`config.mk`:
```
export PLATFORM = ihp-sg13g2
export DESIGN_NAME = pc_fetch_unit_flat
export DESIGN_NICKNAME = d
export VERILOG_FILES = /design/src/rtl/pc_fetch_if.sv /design/src/rtl/pc_fetch_unit.sv /design/src/flat_wrapper.sv
export SDC_FILE = /design/constraint.sdc
export NUM_CORES = 1
export LEC_CHECK = 0
export BUFFER_PORTS_ARGS = -buffer_cell sg13g2_buf_2
export CAP_MARGIN = 20
export CORE_MARGIN = 20
export CORE_UTILIZATION = 35
export CTS_CLUSTER_DIAMETER = 100
export DETAILED_ROUTE_END_ITERATION = 7
export GPL_TIMING_DRIVEN = 0
export HOLD_SLACK_MARGIN = 0.1
export SYNTH_ARGS = -nofsm -noshare
export SYNTH_HDL_FRONTEND = slang
export SYNTH_SLANG_ARGS = --single-unit
```
`constraint.sdc`:
```
create_clock -name clk -period 2.4 [get_ports clk]
set_clock_uncertainty 0.05 [all_clocks]
set_input_delay 0.48 -clock clk [delete_from_list [all_inputs] [get_ports clk]]
set_output_delay 0.48 -clock clk [all_outputs]
set_load 0.02 [all_outputs]
```
`src/rtl/pc_fetch_if.sv`:
```
// Instruction-memory fetch handshake between the fetch unit (master) and instruction memory (slave).
interface pc_fetch_if;
    logic        o_imem_req;
    logic        i_imem_ready;
    logic [31:0] o_pc;
    logic        o_fetch_done;
    logic        o_busy;
    logic        o_adel;

    modport master (
        output o_imem_req,
        output o_pc,
        output o_fetch_done,
        output o_busy,
        output o_adel,
        input  i_imem_ready
    );

    modport slave (
        input  o_imem_req,
        input  o_pc,
        input  o_fetch_done,
        input  o_busy,
        input  o_adel,
        output i_imem_ready
    );
endinterface

```
`src/rtl/pc_fetch_unit.sv`:
```
// Fetch PC register with imem handshake, delay-slot control flow, exception/ERET vectoring,
// a one-entry pending-redirect latch and fetch-address fault detection.
module pc_fetch_unit #(
    parameter logic [31:0] RESET_PC   = 32'h0000_3000,
    parameter logic [31:0] EXC_VEC    = 32'h0000_4180,
    parameter logic [31:0] IMEM_BASE  = 32'h0000_3000,
    parameter int unsigned IMEM_BYTES = 16384,
    parameter int          BR_W       = 4
) (
    input  logic            clk,
    input  logic            reset,
    input  logic            i_stall,
    input  logic [BR_W-1:0] i_branch,
    input  logic            i_cond,
    input  logic [25:0]     i_imm26,
    input  logic [31:0]     i_jr_addr,
    input  logic [31:0]     i_pc4_d,
    input  logic            i_exc,
    input  logic            i_eret,
    input  logic [31:0]     i_epc,
    pc_fetch_if.master      io_imem
);

    typedef enum logic [1:0] {
        CLS_NONE = 2'd0,
        CLS_BR   = 2'd1,
        CLS_ERET = 2'd2,
        CLS_EXC  = 2'd3
    } redir_cls_t;

    logic [31:0] r_pc;
    logic        r_req;
    logic        r_adel;
    redir_cls_t  r_pend_cls;
    logic [31:0] r_pend_tgt;

    logic        w_fetch_done;
    logic        w_advance;
    logic        w_is_cond;
    logic        w_is_jump;
    logic        w_is_jreg;
    logic        w_d_valid;
    logic [31:0] w_d_target;
    redir_cls_t  w_new_cls;
    logic [31:0] w_new_tgt;
    logic [31:0] w_pc_next;
    logic [31:0] w_off;
    logic        w_adel_next;
    redir_cls_t  w_pend_cls_next;
    logic [31:0] w_pend_tgt_next;

    assign w_fetch_done = r_req & io_imem.i_imem_ready;
    assign w_advance    = w_fetch_done & ~i_stall;

    // Kinds 1-6 are conditional branches, 7/8 absolute jumps, 9/10 register jumps.
    assign w_is_cond = (i_branch >= BR_W'(1)) && (i_branch <= BR_W'(6));
    assign w_is_jump = (i_branch == BR_W'(7)) || (i_branch == BR_W'(8));
    assign w_is_jreg = (i_branch == BR_W'(9)) || (i_branch == BR_W'(10));
    assign w_d_valid = ~i_stall & (w_is_jump | w_is_jreg | (w_is_cond & i_cond));

    always_comb begin
        w_d_target = i_pc4_d + {{14{i_imm26[15]}}, i_imm26[15:0], 2'b00};
        if (w_is_jump) begin
            w_d_target = {i_pc4_d[31:28], i_imm26, 2'b00};
        end else if (w_is_jreg) begin
            w_d_target = i_jr_addr;
        end
    end

    // Highest-priority redirect arriving this cycle; exception beats ERET beats D-stage.
    always_comb begin
        w_new_cls = CLS_NONE;
        w_new_tgt = w_d_target;
        if (i_exc) begin
            w_new_cls = CLS_EXC;
            w_new_tgt = EXC_VEC;
        end else if (i_eret) begin
            w_new_cls = CLS_ERET;
            w_new_tgt = i_epc;
        end else if (w_d_valid) begin
            w_new_cls = CLS_BR;
        end
    end

    always_comb begin
        w_pc_next = r_pc + 32'd4;
        if (i_exc || i_eret) begin
            w_pc_next = w_new_tgt;
        end else if (r_pend_cls != CLS_NONE) begin
            w_pc_next = r_pend_tgt;
        end else if (w_d_valid) begin
            w_pc_next = w_d_target;
        end
    end

    // Window check relies on unsigned wrap: anything below IMEM_BASE becomes a huge offset.
    assign w_off       = w_pc_next - IMEM_BASE;
    assign w_adel_next = (w_pc_next[1:0] != 2'b00) || (w_off >= 32'(IMEM_BYTES));

    always_comb begin
        w_pend_cls_next = r_pend_cls;
        w_pend_tgt_next = r_pend_tgt;
        if (w_advance) begin
            // A D-stage redirect losing to a consumed pending entry is kept for the next fetch.
            if (!i_exc && !i_eret && (r_pend_cls != CLS_NONE) && w_d_valid) begin
                w_pend_cls_next = CLS_BR;
                w_pend_tgt_next = w_d_target;
            end else begin
                w_pend_cls_next = CLS_NONE;
            end
        end else if ((w_new_cls != CLS_NONE) && (w_new_cls >= r_pend_cls)) begin
            w_pend_cls_next = w_new_cls;
            w_pend_tgt_next = w_new_tgt;
        end
    end

    always_ff @(posedge clk) begin
        if (reset) begin
            r_pc       <= RESET_PC;
            r_req      <= 1'b0;
            r_adel     <= 1'b0;
            r_pend_cls <= CLS_NONE;
            r_pend_tgt <= 32'd0;
        end else begin
            r_req      <= 1'b1;
            r_pend_cls <= w_pend_cls_next;
            r_pend_tgt <= w_pend_tgt_next;
            if (w_advance) begin
                r_pc   <= w_pc_next;
                r_adel <= w_adel_next;
            end
        end
    end

    assign io_imem.o_imem_req   = r_req;
    assign io_imem.o_pc         = r_pc;
    assign io_imem.o_fetch_done = w_fetch_done;
    assign io_imem.o_busy       = r_req & ~io_imem.i_imem_ready;
    assign io_imem.o_adel       = r_adel;

endmodule

```
`src/flat_wrapper.sv`:
```
// flat-port wrapper written by rule: the top's interface ports become plain ports
module pc_fetch_unit_flat 
#(
    parameter logic [31:0] RESET_PC   = 32'h0000_3000,
    parameter logic [31:0] EXC_VEC    = 32'h0000_4180,
    parameter logic [31:0] IMEM_BASE  = 32'h0000_3000,
    parameter int unsigned IMEM_BYTES = 16384,
    parameter int          BR_W       = 4
)
  (clk, reset, i_stall, i_branch, i_cond, i_imm26, i_jr_addr, i_pc4_d, i_exc, i_eret, i_epc, io_imem_o_imem_req, io_imem_o_pc, io_imem_o_fetch_done, io_imem_o_busy, io_imem_o_adel, io_imem_i_imem_ready);
  pc_fetch_if io_imem_i ();
  input  logic clk;
  input  logic reset;
  input  logic i_stall;
  input  logic [BR_W-1:0] i_branch;
  input  logic i_cond;
  input  logic [25:0] i_imm26;
  input  logic [31:0] i_jr_addr;
  input  logic [31:0] i_pc4_d;
  input  logic i_exc;
  input  logic i_eret;
  input  logic [31:0] i_epc;
  output wire logic [$bits(io_imem_i.o_imem_req)-1:0] io_imem_o_imem_req;
  output wire logic [$bits(io_imem_i.o_pc)-1:0] io_imem_o_pc;
  output wire logic [$bits(io_imem_i.o_fetch_done)-1:0] io_imem_o_fetch_done;
  output wire logic [$bits(io_imem_i.o_busy)-1:0] io_imem_o_busy;
  output wire logic [$bits(io_imem_i.o_adel)-1:0] io_imem_o_adel;
  input wire logic [$bits(io_imem_i.i_imem_ready)-1:0] io_imem_i_imem_ready;
  assign io_imem_o_imem_req = io_imem_i.o_imem_req;
  assign io_imem_o_pc = io_imem_i.o_pc;
  assign io_imem_o_fetch_done = io_imem_i.o_fetch_done;
  assign io_imem_o_busy = io_imem_i.o_busy;
  assign io_imem_o_adel = io_imem_i.o_adel;
  assign io_imem_i.i_imem_ready = io_imem_i_imem_ready;
  pc_fetch_unit #(.RESET_PC(RESET_PC), .EXC_VEC(EXC_VEC), .IMEM_BASE(IMEM_BASE), .IMEM_BYTES(IMEM_BYTES), .BR_W(BR_W)) u_core (.clk(clk), .reset(reset), .i_stall(i_stall), .i_branch(i_branch), .i_cond(i_cond), .i_imm26(i_imm26), .i_jr_addr(i_jr_addr), .i_pc4_d(i_pc4_d), .i_exc(i_exc), .i_eret(i_eret), .i_epc(i_epc), .io_imem(io_imem_i));
endmodule
```
# Word-level counts from Yosys, hierarchy flattened
# Cells that the tools add are included.
# word_totals
elab_cells	59
inputBits	133
regBits	68
# op_classes
n_reduce_logical	16
add_sub_neg	3
bitwise	9
n_eq_ne	5
n_lt_le_gt_ge	4
mux	17
# ops
op	n
$mux W32	10
$add A32 B3 Y32 const B	1
$add A32 B32 Y32	1
$ge A32 B15 Y1 const B	1
$sub A32 B14 Y32 const B	1
$eq A4 B4 Y1 const B	3
$mux W2	4
$reduce_bool A2 Y1	4
$and A1 B1 Y1	5
$logic_and A1 B1 Y1	5
$eq A4 B3 Y1 const B	1
$ge A4 B1 Y1 const B	1
$le A4 B3 Y1 const B	1
$logic_or A1 B1 Y1	4
$mux W1	3
$ge A2 B2 Y1	1
$logic_not A1 Y1	2
$ne A2 B2 Y1 const B	1
$not A1 Y1	2
$or A1 B1 Y1	2
$reduce_and A2 Y1	1

# Longest topological paths before layout
# Gate-level depths: netlist of run 1.
# depth
word_depth	12
ltp_mapped	16
mapped_depth_nobuf	12

# Worst setup path before layout of run 1
# No wires, ideal clock.
# synth_path
path_type	in2reg
start	input port i_imm26[13]
end	register u_core.r_adel (netlist: u_core.io_imem.o_adel)
n_path_buf	4
path_stages	16
slack_ns	-0.018
arrival_ns	2.241
required_ns	2.224
setup_time_ns	0.126
cell_sequence	buf_4 o21ai_1 a21o_1 buf_2 a21o_1 buf_2 or2_1 buf_4 a21o_1 nor4_1 mux2_1 or2_1 nor4_2 nand4_1 nor4_2 a21oi_1
# synth_via
elab_chain_len	9
# synth_lines
element	line	rtl
start: declaration	flat_wrapper.sv:17	input logic [25:0] i_imm26;
$add A32 B32 Y32	pc_fetch_unit.sv:62	w_d_target = i_pc4_d + {{14{i_imm26[15]}}, i_imm26[15:0], 2'b00};
$mux W32	pc_fetch_unit.sv:65	end else if (w_is_jreg) begin
$mux W32 (*)	pc_fetch_unit.sv:63	if (w_is_jump) begin
$mux W32, on equally long branches	pc_fetch_unit.sv:91, pc_fetch_unit.sv:77	
$mux W32, on equally long branches	pc_fetch_unit.sv:89, pc_fetch_unit.sv:74	
$mux W32 (*)	pc_fetch_unit.sv:87	if (i_exc || i_eret) begin
$sub A32 B14 Y32 (*)	pc_fetch_unit.sv:97	assign w_off = w_pc_next - IMEM_BASE;
$ge A32 B15 Y1 (*)	pc_fetch_unit.sv:98	assign w_adel_next = (w_pc_next[1:0] != 2'b00) || (w_off >= 32'(IMEM_BYTES));
$logic_or A1 B1 Y1 (*)	pc_fetch_unit.sv:98	
end signal: assignment	pc_fetch_unit.sv:130	r_adel <= w_adel_next;
end: declaration	pc_fetch_unit.sv:33	logic r_adel;
# Every way passes the cells marked *; elsewhere a longest branch is shown, timed or not.
# A chain may end at the register's enable or synchronous reset.

# Worst setup path after layout of run 1
# layout_path
start	input port i_pc4_d[16]
end	register u_core.r_adel (netlist: u_core.io_imem.o_adel)
# layout_via
elab_chain_len	9
# layout_lines
element	line	rtl
start: declaration	flat_wrapper.sv:19	input logic [31:0] i_pc4_d;
$add A32 B32 Y32 (*)	pc_fetch_unit.sv:62	
$mux W32 (*)	pc_fetch_unit.sv:65	
$mux W32 (*)	pc_fetch_unit.sv:63	
$mux W32, on equally long branches	pc_fetch_unit.sv:91, pc_fetch_unit.sv:77	
$mux W32, on equally long branches	pc_fetch_unit.sv:89, pc_fetch_unit.sv:74	
$mux W32 (*)	pc_fetch_unit.sv:87	
$sub A32 B14 Y32 (*)	pc_fetch_unit.sv:97	
$ge A32 B15 Y1 (*)	pc_fetch_unit.sv:98	
$logic_or A1 B1 Y1 (*)	pc_fetch_unit.sv:98	
# Marks and branches as above.

==> results of run 1 <==
layout make-up:
cell class,count,area share [%]
Buffer,132,6.631
Clock buffer,17,3.772
Clock inverter,12,0.3288
Inverter,41,1.142
Multi-Input combinational cell,1075,53.79
Sequential cell,68,16.77
Tie cell,68,2.484
Timing Repair Buffer,301,15.08
cell families after synthesis:
logic type / Yosys count / share of synthesized area, %
muxes: 18 / 2.138
other: 1 / 0.04752
AOI/OAI and AO/OA: 375 / 24.96
DFF: 68 / 21.81
buffers and inverters: 181 / 9.610
and+or+nand+nor: 631 / 36.59
xor gates and xnor gates: 51 / 4.847
power groups by stage:
stage / combinational (mW) / clock (mW) / sequential (mW)
floorplan: 0.655 / 0 / 1.66
global placement: 1.01 / 0 / 1.66
detailed placement: 1.08 / 0 / 1.66
CTS: 1.15 / 1.47 / 1.64
global route: 1.34 / 1.53 / 1.65
finish: 1.26 / 1.47 / 1.64
placed cells by master (no fill, tap or decap), types with 23 or more instances in the layout:
master	n
nand4_1	24
and2_1	41
a21oi_1	104
buf_16	23
xnor2_1	32
nor3_1	47
inv_1	51
dfrbpq_1	68
nand3_1	62
a21o_1	29
buf_4	52
o21ai_1	147
a22oi_1	44
a221oi_1	35
nor2_1	122
nand2b_1	41
tiehi	68
buf_2	200
nand2_1	156
buf_1	164
timing repair:
item,CTS,global route
hold buffers,0,0
setup endpoints to repair,61,54
setup buffers,44,36
pin swaps,40,56
gates resized for setup,104,68
state kept, by name, summed over array words and instances, names as in the netlist:
register                   flops
u_core.io_imem.o_pc           32
u_core.r_pend_cls              2
u_core.r_pend_tgt             32
u_core.io_imem.o_adel          1
u_core.io_imem.o_imem_req      1
stage by stage:
step	setup slack (ns)	cell area (sq um)	TNS (ns)
floorplan	0.05466	15770	0
global placement	-0.5483	17060	-11.72
detailed placement	-0.9024	17680	-36.28
CTS	-0.09189	19180	-0.1100
global route	-0.09991	19860	-0.3023
finish	-0.1154	19860	-0.1180
layer usage:
metal	routed length (microns)	track usage, %	share of wire (%)	vias up
Metal5	859	0.5538	1.4	-
Metal2	25240	27.58	42	5330
Metal3	27210	20.32	45	877
Metal4	6659	1.515	11	70
Metal1	-	-	-	5395
worst max-delay path, delay by kind of cell:
family,cells,cell delay (ns)
AND/OR/NAND/NOR,7,0.99
AO/OA/AOI/OAI,5,0.59
buffers and inverters,7,0.59
final timing paths:
kind	slack (ns)	start	depth (start not counted)	endpoint
max	-0.12	i_pc4_d[16]	19	u_core.io_imem.o_adel
min	0.25	u_core.r_pend_tgt[7]	2	u_core.r_pend_tgt[7]
max reg2reg	-0.02	u_core.io_imem.o_pc[7]	13	u_core.io_imem.o_adel
min reg2reg	0.25	u_core.r_pend_tgt[7]	2	u_core.r_pend_tgt[7]
==> impl_metrics.yaml, run 1 <==
placed_design:
  port_buffers: 142
  place_inst: 1619
  dp_hpwl_microns: 48870
  gp_congestion: 0.5909
yosys:
  synth_warnings: 1
  ys_ff_latch: 68
  synth.most_common_cell: "nand2_1"
  synthCells: 1325
  syn_area_per_cell_sq_um: 11.53
  synth_top_cell_area_share_pct: 21.81
  syn-cell-area_sq_mm: 0.01528
  ys_seq_area_share_pct: 21.81
  synth_commonest_cells: "nand2_1 (162), o21ai_1 (147), nor2_1 (127)"
  yosys-top-cells-area: "dfrbpq_1 (22%), o21ai_1 (8.7%), nand2_1 (7.7%)"
  ys.flop_type: "dfrbpq_1"
  yosys.area.top_type: "dfrbpq_1"
  ys_types: 35
clock_network:
  ctsRootBufferMaster: "buf_8"
  clock_path_buffers: 2
  clock_latency_ns: 0.30
  h-tree-depth: 4
  cts_tree: "done"
  cts_buffers: 17
  clk_pin_slew_ns: 0.03
  clock-sinks: 68
floorplan:
  io_pins: 169
  well_tap_count: 0
  fp.coreArea_sq_mm: 0.04252
  die_x_microns: 248.9
  die_area_sq_mm: 0.06196
  initial_core_util_pct: 35.92
  std_cell_rows: 54
  dieHeight_microns: 248.9
critical_path:
  cpPeakStageDelay_ns: 0.24
  crit_chain: "buf_16 > buf_16 > buf_16 > a22oi_1 > nand3b_1 > nand4_1 > buf_2 > a21oi_2 > a21oi_2 > buf_8 > buf_16 > buf_2 > nand4_1 > nand4_1 > and2_1 > o21ai_1 > nand4_1 > nor4_2 > a21oi_1"
  crit_type: "in2reg"
  critPathMaxFanout: 8
  critical_path_required_ns: 2.53
  worstSetupEndpointType: "flip-flop"
  cp-start-kind: "primary input"
  worstPathArrival_ns: 2.64
  cp_slowest_cell: "nand4_1"
power_and_ir_drop:
  clockPowerShare_pct: 33.6
  seqPwrFrac_pct: 37.6
  leakage_nw: 1503
  vdd_ir_drop_max_mv: 6.908
  p_comb_share_pct: 28.9
  powerDensity_mw_per_mm2: 220.4
  power_mw: 4.378
  switching_power_mw: 1.247
  netSwitchingFraction_pct: 28.48
  p_int_mw: 3.130
timing:
  rsz0062_at_grt: "true"
  period_needed_ns: 2.515
  timing.fmax_mhz: 397.6
  worst_pin_slew_ns: 0.3988
  setup_viol: 2
  maxSlewViolCount: 0
  drv_fanout: 1
  relSlewSlack_pct: 84.10
  hold_violations: 0
  setup_slack_ns: -0.1154
  period_share_pct: 104.8
  worst_hold_slack_ns: 0.2516
drt:
  wl_per_cell_microns: 34.99
  vias_per_cell: 6.810
  drc: 0
  wl_microns: 59970
  ant_nets: 0
  initialDrtViolationCount: 1084
  vias: 11672
  firstDrtPassIters: 5
finish:
  seqCellArea_sq_mm: 0.003331
  fin_cells: 1714
  fin_nets: 1837
  nFillCells: 2746
  diodes: 0
  drive_above_1_share_pct: 19.89
  multi_input_area_sq_mm: 0.01068
  syn_to_final_growth_pct: 30.04
  final_util_pct: 46.71
run_status:
  status: "finished with violations"
  violations: "fanout limit, setup timing"
grt:
  gr-usage-all-layers_pct: 12.28
  antenna_found_initial: 0
  grt_max_degree: 17
  gr-total-overflow: 0
  grt_pass1_vias: 10948
  grt_pass1_wl_microns: 83730
run:
  cap_viol_max_count: 0
min_path:
  hold_class: "reg2reg"
(Power assumes the default switching activity.)
==> run 2: changes to the inputs <==
- ABC_AREA: default -> 1
==> impl_metrics.yaml, run 2 <==
drt:
  wl_metal2_microns: 20550
  vias_per_cell: 5.708
  drc: 0
  wl_metal4_microns: 3398
  routed.top_layer: "Metal5"
  wl_per_cell_microns: 27.36
  vias: 9196
  wl_metal3_microns: 20020
  ant_nets: 0
  initialDrtViolationCount: 591
  firstDrtPassIters: 5
  wl_microns: 44090
power_and_ir_drop:
  leakage_nw: 1104
  powerDensity_mw_per_mm2: 240.8
  vdd_ir_drop_max_mv: 8.010
  power_mw: 4.289
floorplan:
  io_pins: 169
  dieHeight_microns: 227.9
  initial_core_util_pct: 36.29
  fp.coreArea_sq_mm: 0.03405
  std_cell_rows: 48
  die_x_microns: 227.9
  well_tap_count: 0
  die_area_sq_mm: 0.05193
clock_network:
  cts_hold_buf: 0
  cts_tree: "done"
  cts_buffers: 17
  ctsRootBufferMaster: "buf_8"
  clk_pin_slew_ns: 0.03
  clock_latency_ns: 0.30
  clock_path_buffers: 2
  clock-sinks: 68
  h-tree-depth: 4
finish:
  multi_input_area_sq_mm: 0.008301
  nFillCells: 2128
  diodes: 0
  final_cell_mix: "buf_1 (203), buf_2 (202), nand2_1 (198)"
  final_common_cell: "buf_1"
  syn_to_final_growth_pct: 44.16
  seqCellArea_sq_mm: 0.003335
  fin_nets: 1734
  drive_above_1_share_pct: 25.45
grt:
  grt_pass1_vias: 9524
  gr-total-overflow: 0
  antenna_found_initial: 0
  gr-usage-all-layers_pct: 11.46
  grt_max_degree: 17
  grt_pass1_wl_microns: 67010
yosys:
  synth.most_common_cell: "nand2_1"
  ys.flop_type: "dfrbpq_1"
  syn-cell-area_sq_mm: 0.01236
  yosys-top-cells-area: "dfrbpq_1 (27%), nand2_1 (15%), a21oi_1 (11%)"
  yosys.area.top_type: "dfrbpq_1"
  synth_warnings: 1
  ys_seq_area_share_pct: 26.96
  synth_top_cell_area_share_pct: 26.96
  synth_commonest_cells: "nand2_1 (255), a21oi_1 (155), o21ai_1 (132)"
  synthCells: 1133
  ys_types: 30
  syn_area_per_cell_sq_um: 10.91
  ys_ff_latch: 68
critical_path:
  cp_slowest_cell: "o21ai_1"
  crit_buf_inv: 4
  rrSetupSlack_ns: -0.69
  critPathMaxFanout: 2
  crit_type: "in2reg"
  worstSetupEndpointType: "flip-flop"
  critical_path_required_ns: 2.52
  critical-path-top-delay-family: "simple AND/OR/NAND/NOR gates"
  cpPeakStageDelay_ns: 0.15
  worstPathArrival_ns: 3.36
  cp-start-kind: "primary input"
  cpMostUsedCell: "nand3_1"
timing:
  setup_tns_ns: -14.52
  hold_violations: 0
  period_share_pct: 135.3
  period_needed_ns: 3.248
  rsz0062_at_grt: "true"
  maxSlewViolCount: 0
  worst_hold_slack_ns: 0.2487
  timing.fmax_mhz: 307.9
  drv_fanout: 1
  worst_pin_slew_ns: 0.4699
  relSlewSlack_pct: 81.26
  setup_slack_ns: -0.8475
  setup_viol: 36
placed_design:
  dp_hpwl_microns: 34330
  gp_congestion: 0.5391
  port_buffers: 165
run_status:
  violations: "fanout limit, setup timing"
  status: "finished with violations"
min_path:
  hold_class: "reg2reg"
run:
  cap_viol_max_count: 0
-- run 2: changes by cell type in the layout (fill, tap and decap cells not counted), moves of 39 or more --
| cell | before | now |
|---|---|---|
| nor2_1 | 122 | 39 |
| nand2_2 | 7 | 79 |
| inv_1 | 51 | 112 |
| nand3_1 | 62 | 117 |
| nand2_1 | 156 | 198 |
| nor3_1 | 47 | 5 |
| buf_4 | 52 | 12 |
| buf_1 | 164 | 203 |
-- run 2: stage by stage --
step	instances	util, %	worst slack (ns)	instance area (sq um)
CTS	1681	52.19	-0.7531	17770
global route	1611	52.31	-1.093	17810
floorplan	1200	-	-0.4656	12930
global placement	1365	42.37	-1.120	14430
finish	1611	52.31	-0.8475	17810
detailed placement	1429	43.73	-1.531	14890
-- run 2: area by class of cell --
class / instances / area share [%]
tie: 68 / 2.771
clock buffer: 17 / 4.207
timing repair buffer: 382 / 20.16
multi-input combinational: 885 / 46.60
sequential: 68 / 18.72
clock inverter: 12 / 0.3667
inverter: 115 / 3.708
buffer: 64 / 3.463
-- run 2: final timing paths --
path / endpoint / start / cells past startpoint
max: u_core.io_imem.o_adel / i_pc4_d[2] / 36
max reg2reg: u_core.io_imem.o_adel / u_core.io_imem.o_pc[2] / 40
min reg2reg: u_core.r_pend_tgt[3] / u_core.r_pend_tgt[3] / 2
min: u_core.r_pend_tgt[3] / u_core.r_pend_tgt[3] / 2
-- run 2: timing repair --
action | 4_1_cts | 5_1_grt
setup buffers | 287 | 65
hold endpoints to repair | 0 | 0
gates cloned | 0 | 0
pin swaps | 51 | 74
resized for setup | 101 | 111
endpoints found under the setup margin | 64 | 62
-- run 2: cell families after synthesis --
logic type | share of synthesized area, %
AOI/OAI and AO/OA | 24.36
xor gates and xnor gates | 4.817
buffers and inverters | 8.987
DFF | 26.96
other | 0.05874
and+or+nand+nor | 34.82
-- run 2: metal layers --
layer | up-vias | track usage [%]
Metal1 | 4666 | -
Metal3 | 417 | 18.63
Metal4 | 9 | 0.9333
Metal5 | - | 0
Metal2 | 4104 | 27.30
-- run 2: power by group --
part	internal [mW]	switching, mW	total, mW
Clock	1.01	0.453	1.47
Combinational	0.491	0.669	1.16
Sequential	1.63	0.0349	1.66
-- run 2: worst reg2reg max path, delay by kind of cell, from the launching register on --
family	cells	stage delay, ns
simple gates	35	2.49
flops	1	0.19
buf+inv	3	0.13
compound gates	2	0.12
